$ cat src/rtl/bcd_pkg.sv
// Shared types and constants for the priority-to-BCD encoder: digit type,
// error codes and the largest index two BCD digits can represent.
package bcd_pkg;

    typedef logic [3:0] bcd_digit_t;

    typedef enum logic [1:0] {
        ERR_OK    = 2'b00,
        ERR_NONE  = 2'b01,
        ERR_MULTI = 2'b10
    } err_code_t;

    localparam int unsigned BCD_MAX_IDX = 99;

    function automatic logic [7:0] pack_bcd(input bcd_digit_t tens, input bcd_digit_t units);
        return {tens, units};
    endfunction

endpackage

$ cat src/rtl/priority_bcd_encoder_bin2bcd_2dig.sv
// Combinational 7-bit binary to two-digit BCD converter; inputs above 99
// saturate to 99 so both digits always stay in 0..9.
module bin2bcd_2dig
    import bcd_pkg::*;
(
    input  logic [6:0] bin_i,
    output bcd_digit_t tens_o,
    output bcd_digit_t units_o
);

    logic [6:0] bin_s;
    bcd_digit_t tens_s;
    bcd_digit_t units_s;

    // Clamp, then pick the tens digit by threshold compares instead of a divider
    always_comb begin
        if (bin_i > 7'(BCD_MAX_IDX)) begin
            bin_s = 7'(BCD_MAX_IDX);
        end else begin
            bin_s = bin_i;
        end
        tens_s = 4'd0;
        for (int t = 1; t < 10; t++) begin
            if (bin_s >= 7'(10 * t)) begin
                tens_s = 4'(t);
            end else begin
                tens_s = tens_s;
            end
        end
        units_s = 4'(bin_s - (7'(tens_s) * 7'd10));
    end

    assign tens_o  = tens_s;
    assign units_o = units_s;

endmodule

$ cat src/rtl/priority_bcd_encoder.sv
// Two-stage priority encoder with BCD output and valid/ready flow control.
// Optional saturating error counter enabled by macro PRIORITY_BCD_ERR_CNT_EN.
module priority_bcd_encoder
    import bcd_pkg::*;
#(
    parameter  int N_IN      = 10,
    parameter  bit MSB_FIRST = 1'b0,
    localparam int IDX_W     = $clog2(N_IN)
) (
    input  logic              clk,
    input  logic              rst,
    input  logic [N_IN-1:0]   in_d,
    input  logic              in_valid,
    output logic              in_ready,
    output logic [IDX_W-1:0]  out_idx,
    output logic [7:0]        out_bcd,
    output logic [1:0]        out_err,
    output logic              out_valid,
`ifdef PRIORITY_BCD_ERR_CNT_EN
    output logic [7:0]        err_cnt,
`endif
    input  logic              out_ready
);

    localparam logic [N_IN-1:0] ZERO_V = {N_IN{1'b0}};
    localparam logic [N_IN-1:0] ONE_V  = {{(N_IN-1){1'b0}}, 1'b1};

    logic [IDX_W-1:0] enc_idx_s;
    err_code_t        enc_err_s;
    logic             s2_adv_s;
    bcd_digit_t       tens_s;
    bcd_digit_t       units_s;

    logic             s1_valid_q, s1_valid_d;
    logic [IDX_W-1:0] s1_idx_q,   s1_idx_d;
    err_code_t        s1_err_q,   s1_err_d;
    logic             out_valid_q, out_valid_d;
    logic [IDX_W-1:0] out_idx_q,   out_idx_d;
    logic [7:0]       out_bcd_q,   out_bcd_d;
    err_code_t        out_err_q,   out_err_d;

    // Priority select: the last match in scan order wins
    always_comb begin
        enc_idx_s = {IDX_W{1'b0}};
        if (MSB_FIRST) begin
            for (int k = 0; k < N_IN; k++) begin
                if (in_d[k]) begin
                    enc_idx_s = IDX_W'(k);
                end else begin
                    enc_idx_s = enc_idx_s;
                end
            end
        end else begin
            for (int k = N_IN - 1; k >= 0; k--) begin
                if (in_d[k]) begin
                    enc_idx_s = IDX_W'(k);
                end else begin
                    enc_idx_s = enc_idx_s;
                end
            end
        end
        if (in_d == ZERO_V) begin
            enc_err_s = ERR_NONE;
        end else if ((in_d & (in_d - ONE_V)) != ZERO_V) begin
            enc_err_s = ERR_MULTI;
        end else begin
            enc_err_s = ERR_OK;
        end
    end

    bin2bcd_2dig u_bin2bcd (
        .bin_i   (7'(s1_idx_q)),
        .tens_o  (tens_s),
        .units_o (units_s)
    );

    assign s2_adv_s = !out_valid_q || out_ready;
    assign in_ready = !s1_valid_q || s2_adv_s;

    // Next-state for both stages; stage 1 refills in the cycle it drains
    always_comb begin
        s1_valid_d  = s1_valid_q;
        s1_idx_d    = s1_idx_q;
        s1_err_d    = s1_err_q;
        out_valid_d = out_valid_q;
        out_idx_d   = out_idx_q;
        out_bcd_d   = out_bcd_q;
        out_err_d   = out_err_q;
        if (s2_adv_s) begin
            out_valid_d = s1_valid_q;
            if (s1_valid_q) begin
                out_idx_d = s1_idx_q;
                out_bcd_d = pack_bcd(tens_s, units_s);
                out_err_d = s1_err_q;
            end else begin
                out_idx_d = out_idx_q;
            end
        end else begin
            out_valid_d = out_valid_q;
        end
        if (in_ready) begin
            s1_valid_d = in_valid;
            if (in_valid) begin
                s1_idx_d = enc_idx_s;
                s1_err_d = enc_err_s;
            end else begin
                s1_idx_d = s1_idx_q;
            end
        end else begin
            s1_valid_d = s1_valid_q;
        end
    end

    // Pipeline registers with synchronous reset
    always_ff @(posedge clk) begin
        if (rst) begin
            s1_valid_q  <= 1'b0;
            s1_idx_q    <= {IDX_W{1'b0}};
            s1_err_q    <= ERR_OK;
            out_valid_q <= 1'b0;
            out_idx_q   <= {IDX_W{1'b0}};
            out_bcd_q   <= 8'h00;
            out_err_q   <= ERR_OK;
        end else begin
            s1_valid_q  <= s1_valid_d;
            s1_idx_q    <= s1_idx_d;
            s1_err_q    <= s1_err_d;
            out_valid_q <= out_valid_d;
            out_idx_q   <= out_idx_d;
            out_bcd_q   <= out_bcd_d;
            out_err_q   <= out_err_d;
        end
    end

    assign out_valid = out_valid_q;
    assign out_idx   = out_idx_q;
    assign out_bcd   = out_bcd_q;
    assign out_err   = out_err_q;

`ifdef PRIORITY_BCD_ERR_CNT_EN
    logic [7:0] err_cnt_q, err_cnt_d;

    // Count error results as they leave, saturating at 255
    always_comb begin
        err_cnt_d = err_cnt_q;
        if (out_valid_q && out_ready && (out_err_q != ERR_OK) && (err_cnt_q != 8'hFF)) begin
            err_cnt_d = err_cnt_q + 8'd1;
        end else begin
            err_cnt_d = err_cnt_q;
        end
    end

    // Error counter register
    always_ff @(posedge clk) begin
        if (rst) begin
            err_cnt_q <= 8'h00;
        end else begin
            err_cnt_q <= err_cnt_d;
        end
    end

    assign err_cnt = err_cnt_q;
`endif

endmodule

$ cat config.mk
export PLATFORM = ihp-sg13g2
export DESIGN_NAME = priority_bcd_encoder
export DESIGN_NICKNAME = d
export VERILOG_FILES = /design/src/rtl/bcd_pkg.sv /design/src/rtl/priority_bcd_encoder_bin2bcd_2dig.sv /design/src/rtl/priority_bcd_encoder.sv
export SDC_FILE = /design/constraint.sdc
export NUM_CORES = 1
export LEC_CHECK = 0
export BUFFER_PORTS_ARGS = -buffer_cell sg13g2_buf_2
export CORE_MARGIN = 22
export CORE_UTILIZATION = 58
export CTS_CLUSTER_DIAMETER = 100
export CTS_CLUSTER_SIZE = 5
export DETAILED_ROUTE_END_ITERATION = 7
export PLACE_DENSITY_LB_ADDON = 0.3
export SKIP_LAST_GASP = 1
export SLEW_MARGIN = 15
export SYNTH_ARGS = -nofsm -noshare
export SYNTH_HDL_FRONTEND = slang
export SYNTH_HIERARCHICAL = 1
export SYNTH_SLANG_ARGS = --single-unit
$ cat constraint.sdc
create_clock -name clk -period 1.3 [get_ports clk]
set_clock_uncertainty 0.15 [all_clocks]
set_input_delay 0 -clock clk [delete_from_list [all_inputs] [get_ports clk]]
set_output_delay 0 -clock clk [all_outputs]
set_load 0.01 [all_outputs]
# Word level (Yosys, flattened, before mapping)
# Index checks and enable logic that the tools add are counted.
[totals]
mem_count = 0
latchBits = 0
ramBits = 0
inputBits = 14
romBits = 0
out_inout_bits = 16
wordCells = 51
ff_bits = 22
[classes]
addsub = 2
n_bitwise = 1
n_eq_ne = 0
n_div = 0
mul = 1
n_mux = 22
shift = 0
reduce_logical = 8
magnitude_cmp = 10
[op_table]
columns = ["op", "count"]
rows = [
  ["2-to-1 mux 4 bit", 12],
  [">= comparator 7 x 6 -> 1 bit, second input constant", 3],
  [">= comparator 7 bit, second input constant", 3],
  [">= comparator 7 x 5 -> 1 bit, second input constant", 2],
  ["2-to-1 mux 3 bit", 4],
  ["bitwise AND 10 bit", 1],
  ["zero test 10 bit", 1],
  ["nonzero test 10 bit", 1],
  ["subtractor 10 x 1 -> 10 bit, second input constant", 1],
  ["2-to-1 mux 2 bit", 4],
  [">= comparator 7 x 4 -> 1 bit, second input constant", 1],
  ["greater-than comparator 4 x 7 -> 1 bit, second input constant", 1],
  ["2-to-1 mux 7 bit", 1],
  ["multiplier 4 x 3 -> 3 bit, second input constant", 1],
  ["AND reduction 2 bit", 2],
  ["subtractor 4 bit", 1],
  ["zero test 1 bit", 2],
  ["logical OR 1 bit", 2],
  ["2-to-1 mux 1 bit", 1],
]

# Depth between registers and ports, before layout
# Gate-level depths: netlist of the first run.
[depth]
ltp_word = 14
mapped_depth = 9
ltp_nobuf = 7

# Modules after synthesis
# The synthesis of the first run kept the hierarchy.
[by_module_without_submodules]
columns = ["mod", "n_inst", "seq_area_each_um2", "cells_each", "area_each_um2"]
rows = [
  ["priority_bcd_encoder", 1, 1077.8, 126, 2004.9],
  ["bin2bcd_2dig", 1, 0.0, 92, 974.0],
]

# Least setup slack after synthesis of the first run
# Ideal clock, no wire load.
[synth_path]
kind = "reg2reg"
start = "reg s1_idx_q[2]"
end = "reg out_bcd_q[2], in the netlist out_bcd[2]"
setup_ps = 126
n_path_buf = 1
path_slack_ps = 255
required_ps = 1024
stages_incl_launch_ff = 8
arrival_ps = 769
cell_sequence = "dfrbpq_1 -> buf_16 -> nor2b_1 -> a221oi_1 -> a22oi_1 -> nand2b_1 -> nand2_1 -> a21oi_1"
[synth_via]
elab_chain_len = 14
[synth_lines]
columns = ["element", "line_no", "source"]
rows = [
  ["start, declared", "priority_bcd_encoder.sv:35", "logic [IDX_W-1:0] s1_idx_q, s1_idx_d;"],
  ["start signal, assigned", "priority_bcd_encoder.sv:118", "s1_idx_q <= {IDX_W{1'b0}};"],
  ["start signal, assigned", "priority_bcd_encoder.sv:126", "s1_idx_q <= s1_idx_d;"],
  ["greater-than comparator 4 x 7 -> 1 bit", "priority_bcd_encoder_bin2bcd_2dig.sv:17", "if (bin_i > 7'(BCD_MAX_IDX)) begin"],
  ["2-to-1 mux 7 bit *", "priority_bcd_encoder_bin2bcd_2dig.sv:17", ""],
  [">= comparator 7 x 4 -> 1 bit", "priority_bcd_encoder_bin2bcd_2dig.sv:24", "if (bin_s >= 7'(10 * t)) begin"],
  ["2-to-1 mux 1 bit", "priority_bcd_encoder_bin2bcd_2dig.sv:24", ""],
  ["2-to-1 mux 2 bit (2 in series)", "priority_bcd_encoder_bin2bcd_2dig.sv:24", ""],
  ["2-to-1 mux 3 bit (4 in series)", "priority_bcd_encoder_bin2bcd_2dig.sv:24", ""],
  ["2-to-1 mux 4 bit (2 in series)", "priority_bcd_encoder_bin2bcd_2dig.sv:24", ""],
  ["multiplier 4 x 3 -> 3 bit", "priority_bcd_encoder_bin2bcd_2dig.sv:30", "units_s = 4'(bin_s - (7'(tens_s) * 7'd10));"],
  ["subtractor 4 bit *", "priority_bcd_encoder_bin2bcd_2dig.sv:30", ""],
  ["named net units_s[2]", "priority_bcd_encoder.sv:32", "bcd_digit_t units_s;"],
  ["end signal, assigned", "priority_bcd_encoder.sv:130", "out_bcd_q <= out_bcd_d;"],
  ["end, declared", "priority_bcd_encoder.sv:39", "logic [7:0] out_bcd_q, out_bcd_d;"],
]
# Mark *: on every way through the listed nets, which the timed path passes. The rest lies on a longest branch.
# A chain may end at the register's enable or synchronous reset.

# Worst setup path in the final report of the first run
[layout_path]
start = "in in_d[0]"
end = "reg s1_idx_q[1]"
[layout_via]
elab_chain_len = 1
[layout_lines]
columns = ["element", "line_no", "source"]
rows = [
  ["start, declared", "priority_bcd_encoder.sv:12", "input logic [N_IN-1:0] in_d,"],
  ["2-to-1 mux 4 bit", "priority_bcd_encoder.sv:55", "if (in_d[k]) begin"],
]
# No other way between the ends.

==> key figures, run 1 <==
Clocking
  – H-tree Lvls: 2
  – Num CTS Buffers: 5
  – Worst-Skew Late Latency: approximately 0.19 ns
  – Clock sinks: 22
  – Postcts setup bufs: 0
  – Root buf cell: buf_4
  – Clock slew at reported path FFs: 0.04 ns
  – TritonCTS clock tree: done
  – Maximum root-to-sink buffer count: 2

Critical path
  – CP delay by family, top: buffers and inverters
  – Worst path required time: 1.22 ns
  – Reg2Reg Setup Slack: about 0.12 ns
  – WP buf/inv: 3
  – Critical path class: input pin to flip-flop
  – Slowest cell on crit path: dlygate4sd3_1
  – Worst Path Max Fanout: 6
  – Setup crit end: s1_idx_q[1]
  – CP Cell Sequence: dlygate4sd3_1 > buf_2 > or2_1 > dlygate4sd3_1 > nor3_2 > a21oi_1 > nor2_1
  – Crit path depth: 7
  – Worst reg2reg endpoint: s1_idx_q[0]
  – Worst EP arrival: 1.18 ns
  – Crit start category: input pin
  – Critical R2R Launch: s1_valid_q
  – R2R depth: 6
  – Crit path capture type: flip-flop
  – Worst setup startpoint: in_d[0]
  – Worst path max stage delay: 0.39 ns
  – Worst path most repeated cell: dlygate4sd3_1

Floorplanning
  – Rows: 18
  – Starting Density: 0.6122
  – Tap cells: 0
  – Die H: 115.7 um
  – Num ports: 30
  – Total core area: roughly 0.005 sq mm
  – Die area: 0.01338 sq mm
  – Die Width: 115.7 um

Drt
  – Drt drc: 0
  – TritonRoute pass-1 iters: 4
  – Metal3 routed WL: 2.547 mm
  – Metal2 WL: 2.965 mm
  – Drt total wl: 5.701 mm
  – Initial DRC Count: 102
  – WL Metal4: around 190 um
  – Routed wire per std cell: about 19 um
  – Via count: 1646
  – Routed Antenna Nets: 0
  – Via density: 5.561

Placed design
  – RePlAce Congestion: 0.5303
  – Cells after DPL: 277
  – Setup slack at placement: roughly 0.15 ns
  – Hpwl dp: around 4.4 mm
  – Number of buffers added on ports: 29

Timing
  – Count of pins over their slew limit: 0
  – Hold Violations, Final: 0
  – Setup TNS Final: 0 ns
  – Max-fanout violation count: 0
  – Setup Viol. Count Final: 0
  – Fmax: 790.3 MHz
  – Max_slew headroom: 0.9290
  – Slew @ Worst Pin: 0.1781 ns
  – Slack of the critical path: 0.03470 ns
  – Unrepaired setup endpoints after global routing: false
  – Fin crit share: 0.9733
  – Tmin final: between 1 and 1.5 ns

Yosys
  – Synth Area per Inst: 13.67 sq um
  – Yosys warning count: 4
  – Sequential fraction of the synthesis area: 0.3618
  – Syn Std Cell Area: a little under 0.003 sq mm
  – Top post-synthesis cells by area: dfrbpq_1, a21oi_1, nand2_1, o21ai_1, buf_8
  – Post-Synthesis Cells: about 220
  – Largest area contributor in the netlist: dfrbpq_1
  – Yosys cell types: 33
  – Yosys top cell area share: 0.3618
  – Number of synthesized register bits: 22

Global route
  – First-pass GRT wire length: 9.309 mm
  – GRT Total Usage: 0.05974
  – Global route overflow: 0
  – Largest net degree at the start of global routing: 17
  – Number of global-route vias before repair: 1594
  – Initial antenna violation count: 0

Final layout
  – Fin cells: 296
  – Most frequent cells in the layout: nand2_1, a21oi_1, buf_2
  – Fillers: 252
  – Area growth, synth to finish: 20.71%
  – Share of cells above drive strength 1: 0.1588
  – Post-layout nets: slightly above 300
  – Fin util: 0.7390
  – Most common cell after layout, fill and taps aside: nand2_1
  – Ant. Diodes: 0

Pwr
  – Leak: 93.97 nW
  – Total power: 1.434 mW
  – Power per cell area: between 300 and 400 mW/mm^2
  – Peak VDD IR: 4200 uV

Run
  – Max-Cap Viols: 0

Run status
  – Outcome: finished clean

Hold path
  – Min-Delay Path Depth: 4
  – Hold Crit Class: input pin to flip-flop
cells by family (layout without fill, tap and decap cells):
logic type / after synthesis / in the layout / share of synthesized area
simple gates: 96 / 96 / 0.2814
compound gates: 70 / 70 / 0.2319
buf+inv: 26 / 73 / 0.1078
flops: 22 / 22 / 0.3618
other cells: 2 / 33 / 0.004873
mux: 2 / 2 / 0.01218
tightest hold or removal path: stages:
cell and delay, ns:
buf_2 0.07, o21ai_1 0.10, a21o_1 0.10, a221oi_1 0.05
state kept, by name (all words and copies together), names as in the netlist:
name and count:
s1_valid_q 1, out_idx 4, s1_err_q 2, out_valid 1, out_err 2, s1_idx_q 4, out_bcd 8
worst min-delay path by stage:
stage,start,endpoint,slack [ns]
after floorplan,rst,out_bcd[3],-0.1
after detailed placement,rst,out_idx[3],0.03
after global routing,in_d[7],s1_err_q[1],0.04
final,in_d[7],s1_err_q[1],0.03
after global placement,rst,out_err[1],0.03
after CTS,in_d[7],s1_err_q[1],0.02
stage by stage:
stage / cell area [sq um] / hold slack (ns)
detailed placement: 3309 / 0.02742
floorplan: 3204 / -0.09728
global placement: 3309 / 0.02552
finish: 3596 / 0.03296
global route: 3596 / 0.04475
CTS: 3589 / 0.02390
final cells by class:
type / instances / area (sq um) / area share
tie cells: 33 / 239.5 / 0.06660
inverters: 11 / 59.88 / 0.01665
flip-flops and latches: 22 / 1078 / 0.2997
repair buffers: 55 / 562.5 / 0.1564
clock inverters: 2 / 10.89 / 0.003027
multi-input cells: 168 / 1573 / 0.4374
clock buffers: 5 / 72.58 / 0.02018
Yosys cell counts:
cell / count
nand2_1: 35
a21oi_1: 34
dfrbpq_1: 22
o21ai_1: 18
nor2_1: 17
inv_1: 11
a22oi_1: 10
nor2b_1: 8
nand2b_1: 7
nor3_1: 7
buf_8: 6
buf_2: 5
or2_1: 5
a21o_1: 3
a221oi_1: 3
nor2b_2: 3
a21oi_2: 2
and2_1: 2
buf_1: 2
mux2_1: 2
nand2b_2: 2
nand3_1: 2
or4_1: 2
buf_16: 1
buf_4: 1
nand2_2: 1
nand3b_1: 1
nand4_1: 1
nor2_2: 1
nor3_2: 1
nor4_2: 1
tiehi: 1
tielo: 1
power breakdown:
part	total (mW)	internal, mW	switching (mW)
Combinational	0.188	0.0829	0.105
Clock	0.299	0.146	0.152
Sequential	0.947	0.939	0.00865
Total	1.43	1.17	0.266
routing by layer:
| layer | part of all wire | GRT usage |
|---|---|---|
| Metal5 | 0 | 0 |
| Metal4 | 0.033 | 0.001050 |
| Metal3 | 0.45 | 0.09039 |
| Metal2 | 0.52 | 0.1562 |
repair_timing:
item / 4_1_cts / 5_1_grt
endpoints found under the hold margin: 16 / 0
gates resized for setup: 0 / 1
hold buffers: 12 / 0
endpoints found under the setup margin: 0 / 1
Power figures use the tool's default switching activity.
==> run 2: changes to the inputs <==
--- a/config.mk
+++ b/config.mk
@@ -7,7 +7,7 @@
 export LEC_CHECK = 0
 export BUFFER_PORTS_ARGS = -buffer_cell sg13g2_buf_2
 export CORE_MARGIN = 22
-export CORE_UTILIZATION = 58
+export CORE_UTILIZATION = 63
 export CTS_CLUSTER_DIAMETER = 100
 export CTS_CLUSTER_SIZE = 5
 export DETAILED_ROUTE_END_ITERATION = 7
==> constraint.sdc (replaced) <==
create_clock -name clk -period 1.5 [get_ports clk]
set_clock_uncertainty 0.15 [all_clocks]
set_input_delay 0 -clock clk [delete_from_list [all_inputs] [get_ports clk]]
set_output_delay 0 -clock clk [all_outputs]
set_load 0.01 [all_outputs]
==> run 2 against run 1 <==
Net effect:
- sequential power down 14%
- first-iteration DRC count up 27%
- worst setup slack better by 0.054 ns
- via count up 6.2%
- hold slack worse by 0.019 ns
==> key figures, run 2 (synthesis results as in run 1) <==
Run status
  – Outcome: finished clean

Global route
  – First-pass GRT wire length: 9.878 mm (+6.1%)
  – GRT Total Usage: 0.06898 (+0.009238)
  – Number of global-route vias before repair: 1698 (+6.5%)
  – Global route overflow: 0 (unchanged)
  – Largest net degree at the start of global routing: 17 (unchanged)
  – Initial antenna violation count: 0 (unchanged)

Final layout
  – Post-layout nets: 318 (+2.6%)
  – Most frequent cells in the layout: nand2_1, a21oi_1, buf_2
  – Fin util: 0.7840 (+0.04499)
  – Ant. Diodes: 0 (unchanged)
  – Largest register FFs: 8 (unchanged)
  – Share of cells above drive strength 1: 0.1513 (-0.007468)
  – Fillers: 202 (-20%)
  – Area growth, synth to finish: 22.90%
  – Most common cell after layout, fill and taps aside: nand2_1

Timing
  – Fmax: 708.5 MHz
  – Count of pins over their slew limit: 0 (unchanged)
  – Hold Violations, Final: 0 (unchanged)
  – Tmin final: 1.411 ns
  – Setup Viol. Count Final: 0 (unchanged)
  – Max_slew headroom: 0.9224 (-0.006532)
  – Slew @ Worst Pin: 0.1945 ns (+0.01638 ns)
  – Setup TNS Final: 0 ns (unchanged)
  – Fin crit share: 0.9409
  – Max-fanout violation count: 0 (unchanged)
  – Unrepaired setup endpoints after global routing: false

Clocking
  – Clock sinks: 22 (unchanged)
  – Worst-Skew Late Latency: 0.21 ns (+0.02 ns)
  – Clock slew at reported path FFs: 0.08 ns (+0.04 ns)
  – H-tree Lvls: 2 (unchanged)
  – Root buf cell: buf_2
  – TritonCTS clock tree: done
  – Num CTS Buffers: 5 (unchanged)
  – Post_cts resized: 0 (unchanged)
  – Maximum root-to-sink buffer count: 2 (unchanged)

Drt
  – WL Metal4: 349 um (+87%)
  – Via count: 1748 (+6.2%)
  – Routed wire per std cell: 20.20 um (+4.9%)
  – Drt drc: 0 (unchanged)
  – Routed Antenna Nets: 0 (unchanged)
  – TritonRoute pass-1 iters: 4 (unchanged)
  – Via density: 5.750 (+3.4%)
  – Metal2 WL: 3.262 mm (+10%)
  – Metal3 routed WL: 2.521 mm (-1.0%)
  – Drt total wl: 6.142 mm (+7.7%)
  – Initial DRC Count: 130 (+27%)

Floorplanning
  – Die area: 0.01272 sq mm (-5.0%)
  – Die H: 112.8 um (-2.5%)
  – Rows: 18 (unchanged)
  – Total core area: 0.004670 sq mm (-4.0%)
  – Tap cells: 0 (unchanged)
  – Die Width: 112.8 um (-2.5%)
  – Starting Density: 0.6379 (+0.02569)
  – Num ports: 30 (unchanged)

Critical path
  – Worst path required time: 1.44 ns (+0.22 ns)
  – Crit path capture type: flip-flop
  – Critical path class: input pin to flip-flop
  – Worst EP arrival: 1.35 ns (+0.17 ns)
  – Crit start category: input pin
  – Worst Path Max Fanout: 5 (-1)

Placed design
  – Hpwl dp: 4.301 mm (-3.3%)
  – Number of buffers added on ports: 29 (unchanged)
  – RePlAce Congestion: 0.4758 (-10%)

Run
  – Max-Cap Viols: 0 (unchanged)

Hold path
  – Hold Crit Class: input pin to flip-flop

Pwr
  – Power per cell area: 326.4 mW/mm^2 (-18%)
  – Peak VDD IR: 2399 uV (-43%)
  – Leak: 83.81 nW (-11%)
==> run 2: worst paths after layout <==
path,start,end,slack (ns),cells past startpoint
max,in_d[1],s1_idx_q[2],0.09,6
max reg2reg,s1_valid_q,s1_idx_q[0],0.12,7
min,in_d[7],s1_err_q[1],0.01,4
min reg2reg,out_err[1],out_err[1],0.15,2
==> run 2: area by class of cell <==
| class | count | area [sq um] | area share |
|---|---|---|---|
| Tie cell | 33 | 239.5 | 0.06541 |
| Multi-Input combinational cell | 168 | 1566 | 0.4277 |
| Inverter | 11 | 59.88 | 0.01635 |
| Sequential cell | 22 | 1078 | 0.2943 |
| Timing Repair Buffer | 63 | 662.3 | 0.1809 |
| Clock inverter | 2 | 10.89 | 0.002973 |
| Clock buffer | 5 | 45.36 | 0.01239 |
==> run 2: power breakdown <==
part           switching (mW)  total (mW)  internal [mW]
registers             0.00761       0.814          0.807
logic                  0.0935       0.170         0.0761
clock network           0.140       0.211         0.0711
total                   0.241        1.20          0.954
==> run 2: routing by layer <==
layer,share of wire,vias up,track usage
Metal2,0.53,785,0.1898
Metal5,0.0013,-,0
Metal1,-,894,-
Metal4,0.057,2,0.002717
Metal3,0.41,67,0.09655
==> run 2: critical path, cell delays in order <==
cell	delay, ns
dlygate4sd3_1	0.36
buf_2	0.10
nor4_2	0.22
dlygate4sd3_1	0.45
nand4_1	0.12
a21oi_1	0.11
==> run 2: through the flow <==
| stage | std cells | cell area [sq um] | total power, mW | worst slack, ns | hold slack [ns] |
|---|---|---|---|---|---|
| finish | 304 | 3661 | 1.195 | 0.08859 | 0.01386 |
| global route | 304 | 3661 | 1.238 | 0.01497 | 0.01861 |
| CTS | 301 | 3642 | 1.185 | 0.02814 | 0.01345 |
| detailed placement | 277 | 3308 | 0.9653 | 0.3008 | -0.01845 |
| global placement | 277 | 3308 | 0.9631 | 0.3279 | -0.02480 |
| floorplan | 249 | 3204 | 0.9368 | 0.4547 | -0.09728 |
==> run 2: repair_timing <==
action	4_1_cts	5_1_grt
hold buffers	17	0
endpoints found under the hold margin	14	0
endpoints found under the setup margin	0	2
setup buffers	0	4
